## src/rtl/priority_interrupt_controller.sv

```systemverilog
// Prioritised multi-source interrupt controller: masked, edge/level pending bits feeding an IDLE/ASSERT/SERVICE handshake.
// Latency: request sampled at edge 0 -> pending after edge 0 -> irq_out after edge 1; no backpressure, host paces via irq_ack/irq_eoi.
module priority_interrupt_controller #(
    parameter int NUM_SRC = 8,
    parameter int ID_W    = 8
) (
    input  logic               clk,
    input  logic               rst,
    input  logic [NUM_SRC-1:0] irq_src,
    input  logic [NUM_SRC-1:0] irq_mask,
    input  logic [NUM_SRC-1:0] irq_edge,
    input  logic               irq_ack,
    input  logic               irq_eoi,
    output logic               irq_out,
    output logic [ID_W-1:0]    irq_id,
    output logic               in_service,
    output logic [NUM_SRC-1:0] pending
);

    localparam logic [1:0] IDLE    = 2'd0;
    localparam logic [1:0] ASSERT  = 2'd1;
    localparam logic [1:0] SERVICE = 2'd2;

    logic [1:0]         state_q, state_d;
    logic [NUM_SRC-1:0] src_q, src_d;
    logic [NUM_SRC-1:0] pend_q, pend_d;
    logic [ID_W-1:0]    id_q, id_d;
    logic               out_q, out_d;
    logic               svc_q, svc_d;

    logic [NUM_SRC-1:0] eligible;
    logic [NUM_SRC-1:0] clr;
    logic [ID_W-1:0]    winner;
    logic               any_elig;
    logic               cur_elig;

    // Descending scan so the lowest eligible index is written last and wins.
    always_comb begin
        eligible = pend_q & irq_mask;
        any_elig = |eligible;
        winner   = '0;
        cur_elig = 1'b0;
        for (int i = NUM_SRC - 1; i >= 0; i--) begin
            if (eligible[i]) winner = ID_W'(i);
        end
        for (int i = 0; i < NUM_SRC; i++) begin
            if (id_q == ID_W'(i)) cur_elig = eligible[i];
        end
    end

    always_comb begin
        state_d = state_q;
        id_d    = id_q;
        out_d   = out_q;
        svc_d   = svc_q;
        clr     = '0;
        case (state_q)
            IDLE: begin
                if (any_elig) begin
                    state_d = ASSERT;
                    id_d    = winner;
                    out_d   = 1'b1;
                end
            end
            ASSERT: begin
                if (irq_ack) begin
                    state_d = SERVICE;
                    out_d   = 1'b0;
                    svc_d   = 1'b1;
                    for (int i = 0; i < NUM_SRC; i++) begin
                        clr[i] = (id_q == ID_W'(i));
                    end
                end else if (!cur_elig) begin
                    state_d = IDLE;
                    out_d   = 1'b0;
                end
            end
            SERVICE: begin
                if (irq_eoi) begin
                    state_d = IDLE;
                    svc_d   = 1'b0;
                end
            end
            default: begin
                state_d = IDLE;
                out_d   = 1'b0;
                svc_d   = 1'b0;
            end
        endcase
    end

    // A fresh edge in the ack cycle re-sets the bit that the ack clears.
    always_comb begin
        src_d  = irq_src;
        pend_d = (irq_edge & ((irq_src & ~src_q) | (pend_q & ~clr)))
               | (~irq_edge & irq_src);
    end

    always_ff @(posedge clk or posedge rst) begin
        if (rst) begin
            state_q <= IDLE;
            src_q   <= '0;
            pend_q  <= '0;
            id_q    <= '0;
            out_q   <= 1'b0;
            svc_q   <= 1'b0;
        end else begin
            state_q <= state_d;
            src_q   <= src_d;
            pend_q  <= pend_d;
            id_q    <= id_d;
            out_q   <= out_d;
            svc_q   <= svc_d;
        end
    end

    assign irq_out    = out_q;
    assign irq_id     = id_q;
    assign in_service = svc_q;
    assign pending    = pend_q;

endmodule
```

## config.mk

```make
export PLATFORM = ihp-sg13g2
export DESIGN_NAME = priority_interrupt_controller
export DESIGN_NICKNAME = d
export VERILOG_FILES = /design/src/rtl/priority_interrupt_controller.sv
export SDC_FILE = /design/constraint.sdc
export NUM_CORES = 1
export LEC_CHECK = 0
export CAP_MARGIN = 0
export CORE_UTILIZATION = 40
export CTS_CLUSTER_DIAMETER = 150
export CTS_CLUSTER_SIZE = 8
export DETAILED_ROUTE_END_ITERATION = 6
export DONT_BUFFER_PORTS = 1
export SETUP_SLACK_MARGIN = 0.15
export SYNTH_ARGS = -nofsm -noshare
export SYNTH_HDL_FRONTEND = slang
export SYNTH_SLANG_ARGS = --single-unit
```

## constraint.sdc

```tcl
create_clock -name clk -period 0.85 [get_ports clk]
set_input_delay 0.1275 -clock clk [delete_from_list [all_inputs] [get_ports clk]]
set_output_delay 0.1275 -clock clk [all_outputs]
set_load 0.01 [all_outputs]
```

==> results of run 1 <==
==> per-stage QoR <==
stage            util  instance area [um2]  hold WS (ns)
2_1_floorplan       -                 2063        0.1597
3_3_place_gp   0.4641                 2228        0.1601
3_5_place_dp   0.4641                 2228        0.1601
4_1_cts        0.5385                 2586       0.02742
5_1_grt        0.5450                 2616       0.01880
6_report       0.5450                 2616       0.03356
==> what timing repair did <==
item	4_1_cts	5_1_grt
setup buffers	5	1
endpoints found under the setup margin	16	17
gates cloned	0	0
pin swaps	8	7
hold buffers	8	0
resized for setup	19	7
hold endpoints to repair	8	0
==> routing by layer <==
metal / global-route usage / vias to the layer above / wire length (um)
Metal1: - / 523 / -
Metal2: 0.1486 / 438 / 2446
Metal3: 0.1007 / 20 / 2054
Metal4: 0 / 0 / 86
Metal5: 0 / - / 0
==> sequential cells by signal, summed over array words and instances (netlist names) <==
signal	flops
pending	8
src_q	8
irq_id	3
state_q	2
in_service	1
irq_out	1
==> placed cells by master (no fill, tap or decap), types with 3 or more instances in the layout <==
cell type      count
a21o_1             7
a21oi_1            5
a21oi_2            5
a22oi_1            5
buf_1             21
buf_2              6
buf_4              7
buf_8              4
dfrbpq_1          11
dfrbpq_2          12
dlygate4sd3_1      8
inv_1              3
nand2_1           31
nand2_2            3
nand3_1            5
nor2_1             3
nor2_2             3
o21ai_1            9
tielo              5
==> kinds of logic after synthesis <==
| kind of cell | Yosys count |
|---|---|
| other | 1 |
| AOI/OAI and AO/OA | 33 |
| and+or+nand+nor | 55 |
| buffers and inverters | 9 |
| muxes | 1 |
| DFF | 23 |
==> worst max-delay path, stage by stage, from the launching register on <==
cell and delay, ns:
dfrbpq_2 0.20, a22oi_1 0.12, nand4_1 0.17, nand2_1 0.09
nor3_1 0.05, a21o_1 0.11
==> area by class of cell <==
type	count	area (um2)
clock buffers	6	79.83
clock inverters	1	5.443
fillers	275	2185
inverters	4	25.40
multi-input cells	89	867.3
flip-flops and latches	23	1149
tie cells	5	36.29
repair buffers	40	453.6
==> report_power, final <==
| part | switching, mW | internal (mW) | total [mW] |
|---|---|---|---|
| Clock | 0.229 | 0.233 | 0.463 |
| Sequential | 0.156 | 1.76 | 1.92 |
| Combinational | 0.483 | 0.570 | 1.05 |
==> final timing paths <==
path	endpoint	slack, ns	depth (start not counted)
max in group asynchronous	in_service$_DFFE_PP0P_	0.51	2
setup / recovery	irq_id[0]$_DFFE_PP0P_	-0.007	5
hold / removal	pending[3]$_DFF_PP0_	0.03	2
min in group asynchronous	pending[4]$_DFF_PP0_	0.13	1
setup reg to reg	irq_id[0]$_DFFE_PP0P_	-0.007	5
hold reg to reg	pending[7]$_DFF_PP0_	0.32	2
==> results.py, run 1 <==
metrics = {
    "power": {
        "total_power_mw": 3.434,
        "ir_worst_vdd_uv": 9032,
        "p_per_area_nw_per_um2": 1312,
        "leakagePower_nw": 151.7,
    },
    "logic_synthesis": {
        "synthTopCellsByCount": "nand2_1, dfrbpq_1, a21oi_1",
        "synthMuxAreaShare": 0.01899,
        "yosys_warnings": 1,
        "ys_top_cells_by_area": "dfrbpq_1, nand2_1, a21oi_1",
        "ys.flop_type": "dfrbpq_1",
        "ys_seq_elements": 23,
        "synth_area_um2": 2007,
        "yosys.area.top_type": "dfrbpq_1",
        "synth_comb_area_leader": "simple AND/OR/NAND/NOR gates",
        "synthSimpleGateAreaFrac": 0.2152,
        "ys_seq_area_frac": 0.5615,
        "synth_compound_area_frac": 0.1717,
        "avgSynthCellArea_um2": 16.45,
        "synth.top_cell.area_share": 0.5615,
        "ys_types": 20,
        "yosys.area_share.xor_xnor": 0,
        "synth_most_common_cell": "nand2_1",
        "synthCells": 122,
    },
    "global_route": {
        "grt_pass1_wl_mm": 7.027,
        "grt_usage": 0.06094,
        "overflow": 0,
        "antenna_found_initial": 0,
        "grt_pass1_vias": 1048,
        "grt_max_degree": 9,
    },
    "sta": {
        "period_minus_slack_ns": 0.8575,
        "fanout_violations": 0,
        "finalMaxSlewViolations": 0,
        "rsz0062_at_grt": "yes",
        "setup_viol": 2,
        "period_share": 1.009,
        "setup-tns-final_ns": -0.01251,
        "hold_viol_final": 0,
        "clock_skew_ns": 0.003723,
        "timing.slew.headroom": 0.9224,
        "setup_ws_ns": -0.007460,
        "max_freq_mhz": 1166,
        "tightest_slew_ns": 0.1945,
    },
    "die": {
        "initial_core_util": 0.4180,
        "dieHeight_um": 105.8,
        "chipWidth_um": 105.8,
        "core_um2": 4801,
        "io_pins": 46,
        "rows": 18,
        "dieArea_um2": 11200,
        "tapCellCount": 0,
    },
    "worst_setup_path": {
        "critical_path_arrival_ns": 0.93,
        "critical_path_required_ns": 0.93,
        "path_class": "register to register",
        "crit_start": "pending[4]$_DFF_PP0_",
        "cp_max_fo": 4,
        "crit_path_start_kind": "register",
        "timing.rr.start": "pending[4]$_DFF_PP0_",
        "cp-end-kind": "register",
    },
    "detailed_routing": {
        "drtPass1Iterations": 4,
        "ant_nets": 0,
        "num_vias": 981,
        "avgRoutedWirePerCell_um": 27.30,
        "drt-total-wl_mm": 4.587,
        "via_per_inst": 5.839,
        "drtIter0Drc": 76,
        "drc_errors": 0,
    },
    "place": {
        "hpwlAfterDp_mm": 3.590,
        "dp_cells": 147,
        "pre_cts_ws_ns": 0.004134,
        "gp_congestion": 0.5310,
        "port_buffers": 0,
    },
    "cells_and_area": {
        "final_layout_size_suffix_gt1_frac": 0.2560,
        "antenna_cells": 0,
        "layout.nets": 196,
        "areaGrowthSynthToFinish_pct": 30.38,
        "stdcell_count": 168,
    },
    "min_path": {
        "hp-class": "input pin to register",
        "worst_hold_startpoint": "irq_src[3]",
    },
    "flow_run": {
        "drv_cap": 0,
    },
    "clocking": {
        "cts_tree": "built",
        "clk_latency_ns": 0.19,
        "cts.clk_slew.worst_paths_ns": 0.04,
        "htreeDepth": 2,
        "numCtsBuffers": 5,
        "clock-root-buffer": "buf_4",
        "clock-sinks": 23,
        "clockBufferDepth": 2,
    },
    "run_status": {
        "status": "finished with violations",
        "violations": "setup timing",
    },
}
No activity file was read; power rests on OpenSTA's default activity.
==> run 2, diff against run 1 <==
CTS_BUF_LIST = sg13g2_buf_4 sg13g2_buf_8   (was not set)
==> run 2 against run 1 <==
  * The flow still finishes with violations (setup timing)
  * Non-clock buffer count unchanged
  * Cell area shrank 0.21%
  * Core utilization decreased by 0.11 points
==> results.py, run 2 (same netlist as run 1, synthesis figures left out) <==
metrics = {
    "cells_and_area": {
        "antenna_cells": 0,
        "layout_common_cells": "nand2_1, buf_1, dfrbpq_2, dfrbpq_1, o21ai_1",
        "final_layout_size_suffix_gt1_frac": 0.2500,
        "layout.cells.most_common": "nand2_1",
        "fillers": 275,
        "fin_util": 0.5438,
        "layout.nets": 196,
        "areaGrowthSynthToFinish_pct": 30.11,
    },
    "sta": {
        "fanout_violations": 0,
        "rsz0062_at_grt": "yes",
        "clock_skew_ns": 0.004765,
        "setup_viol": 1,
        "setup_ws_ns": -0.003508,
        "finalMaxSlewViolations": 0,
        "max_freq_mhz": 1172,
        "period_share": 1.004,
        "tightest_slew_ns": 0.2012,
        "period_minus_slack_ns": 0.8535,
        "timing.slew.headroom": 0.9197,
        "hold_viol_final": 0,
    },
    "worst_setup_path": {
        "cp-end-kind": "register",
        "path_class": "register to register",
        "critical_path_required_ns": 0.90,
        "crit_path_start_kind": "register",
        "critical_path_arrival_ns": 0.91,
        "cp_max_fo": 5,
    },
    "global_route": {
        "grt_pass1_vias": 1047,
        "metal2_usage": 0.1482,
        "grt_usage": 0.06085,
        "top_usage_layer": "Metal2",
        "antenna_found_initial": 0,
        "overflow": 0,
        "grt_pass1_wl_mm": 7.012,
        "metal4_usage": 0,
        "grt_max_degree": 9,
        "metal3_usage": 0.1007,
    },
    "clocking": {
        "cts_tree": "built",
        "clk_latency_ns": 0.19,
        "numCtsBuffers": 5,
        "clockBufferDepth": 2,
        "clock-sinks": 23,
        "clock-root-buffer": "buf_4",
        "htreeDepth": 2,
        "cts.clk_slew.worst_paths_ns": 0.05,
    },
    "detailed_routing": {
        "drtIter0Drc": 89,
        "drt-total-wl_mm": 4.568,
        "drtPass1Iterations": 4,
        "via_per_inst": 5.845,
        "drc_errors": 0,
        "num_vias": 982,
        "ant_nets": 0,
        "avgRoutedWirePerCell_um": 27.19,
    },
    "power": {
        "ir_worst_vdd_uv": 4487,
        "p_per_area_nw_per_um2": 1307,
        "p_int_mw": 2.548,
        "comb_power_share": 0.306,
        "swShare": 0.2533,
        "leakagePower_nw": 152.0,
        "p_seq_frac": 0.561,
        "power_switching_uw": 864.3,
        "p_clk_frac": 0.133,
    },
    "die": {
        "chipWidth_um": 105.8,
        "rows": 18,
        "dieArea_um2": 11200,
        "tapCellCount": 0,
        "initial_core_util": 0.4180,
        "io_pins": 46,
        "dieHeight_um": 105.8,
        "core_um2": 4801,
    },
    "place": {
        "port_buffers": 0,
        "hpwlAfterDp_mm": 3.590,
        "pre_cts_ws_ns": 0.004134,
        "gp_congestion": 0.5310,
    },
    "run_status": {
        "status": "finished with violations",
        "violations": "setup timing",
    },
    "min_path": {
        "hp-class": "input pin to register",
    },
    "flow_run": {
        "drv_cap": 0,
    },
}
==> run 2: cell types whose count changed in the layout (fill, tap and decap cells not counted), sizes merged <==
cell  change
inv       +1
buf       -1
==> run 2: worst max-delay path, stage by stage, from the launching register on <==
cell and delay, ns:
dfrbpq_2 0.24, mux4_1 0.25, nor2b_1 0.06, a221oi_1 0.06
o21ai_1 0.11
==> run 2: metal layers <==
metal	wire [um]	up-vias
Metal3	2049	25
Metal5	0	-
Metal2	2424	435
Metal4	94	0
Metal1	-	522
==> run 2: metrics by stage <==
stage	cells	hold WS [ns]	TNS [ns]	cell area, um2	total power, mW
finish	168	0.03272	-0.003508	2611	3.413
global route	168	0.01880	-0.3338	2611	3.598
CTS	167	0.02678	-0.01146	2580	3.390
detailed placement	147	0.1601	0	2228	2.676
global placement	147	0.1601	0	2228	2.641
floorplan	126	0.1597	0	2063	2.349
==> run 2: worst paths after layout <==
kind                                             from                     end  slack [ns]  cells past startpoint
worst max register to register  irq_id[2]$_DFFE_PP0P_     irq_out$_DFFE_PP0P_      -0.004                      4
worst max-delay path            irq_id[2]$_DFFE_PP0P_     irq_out$_DFFE_PP0P_      -0.004                      4
worst min register to register   pending[7]$_DFF_PP0_    pending[7]$_DFF_PP0_        0.31                      2
min in group asynchronous                         rst    pending[4]$_DFF_PP0_        0.13                      1
worst min-delay path                       irq_src[3]    pending[3]$_DFF_PP0_        0.03                      2
max in group asynchronous                         rst  in_service$_DFFE_PP0P_        0.51                      2
==> run 2: power by group through the flow <==
| stage | clock (mW) | combinational, mW | sequential [mW] |
|---|---|---|---|
| detailed placement | 0 | 0.758 | 1.92 |
| global placement | 0 | 0.733 | 1.91 |
| floorplan | 0 | 0.408 | 1.94 |
| global route | 0.511 | 1.15 | 1.93 |
| CTS | 0.469 | 1.01 | 1.91 |
| finish | 0.454 | 1.04 | 1.91 |
==> run 2: cell type report <==
class,instances,area (um2),area share
timing repair buffer,40,453.6,0.1737
tie,5,36.29,0.01390
clock buffer,5,72.58,0.02780
multi-input combinational,89,863.7,0.3308
inverter,4,25.40,0.009729
clock inverter,2,10.89,0.004170
sequential,23,1149,0.4399
==> run 2: what timing repair did <==
item                                   in CTS  in global routing
endpoints found under the hold margin       8                  0
resized for setup                          18                  7
cloned                                      0                  0
hold buffers                                8                  0
setup endpoints to repair                  16                 17
pin swaps                                   8                  7
setup buffers                               5                  1
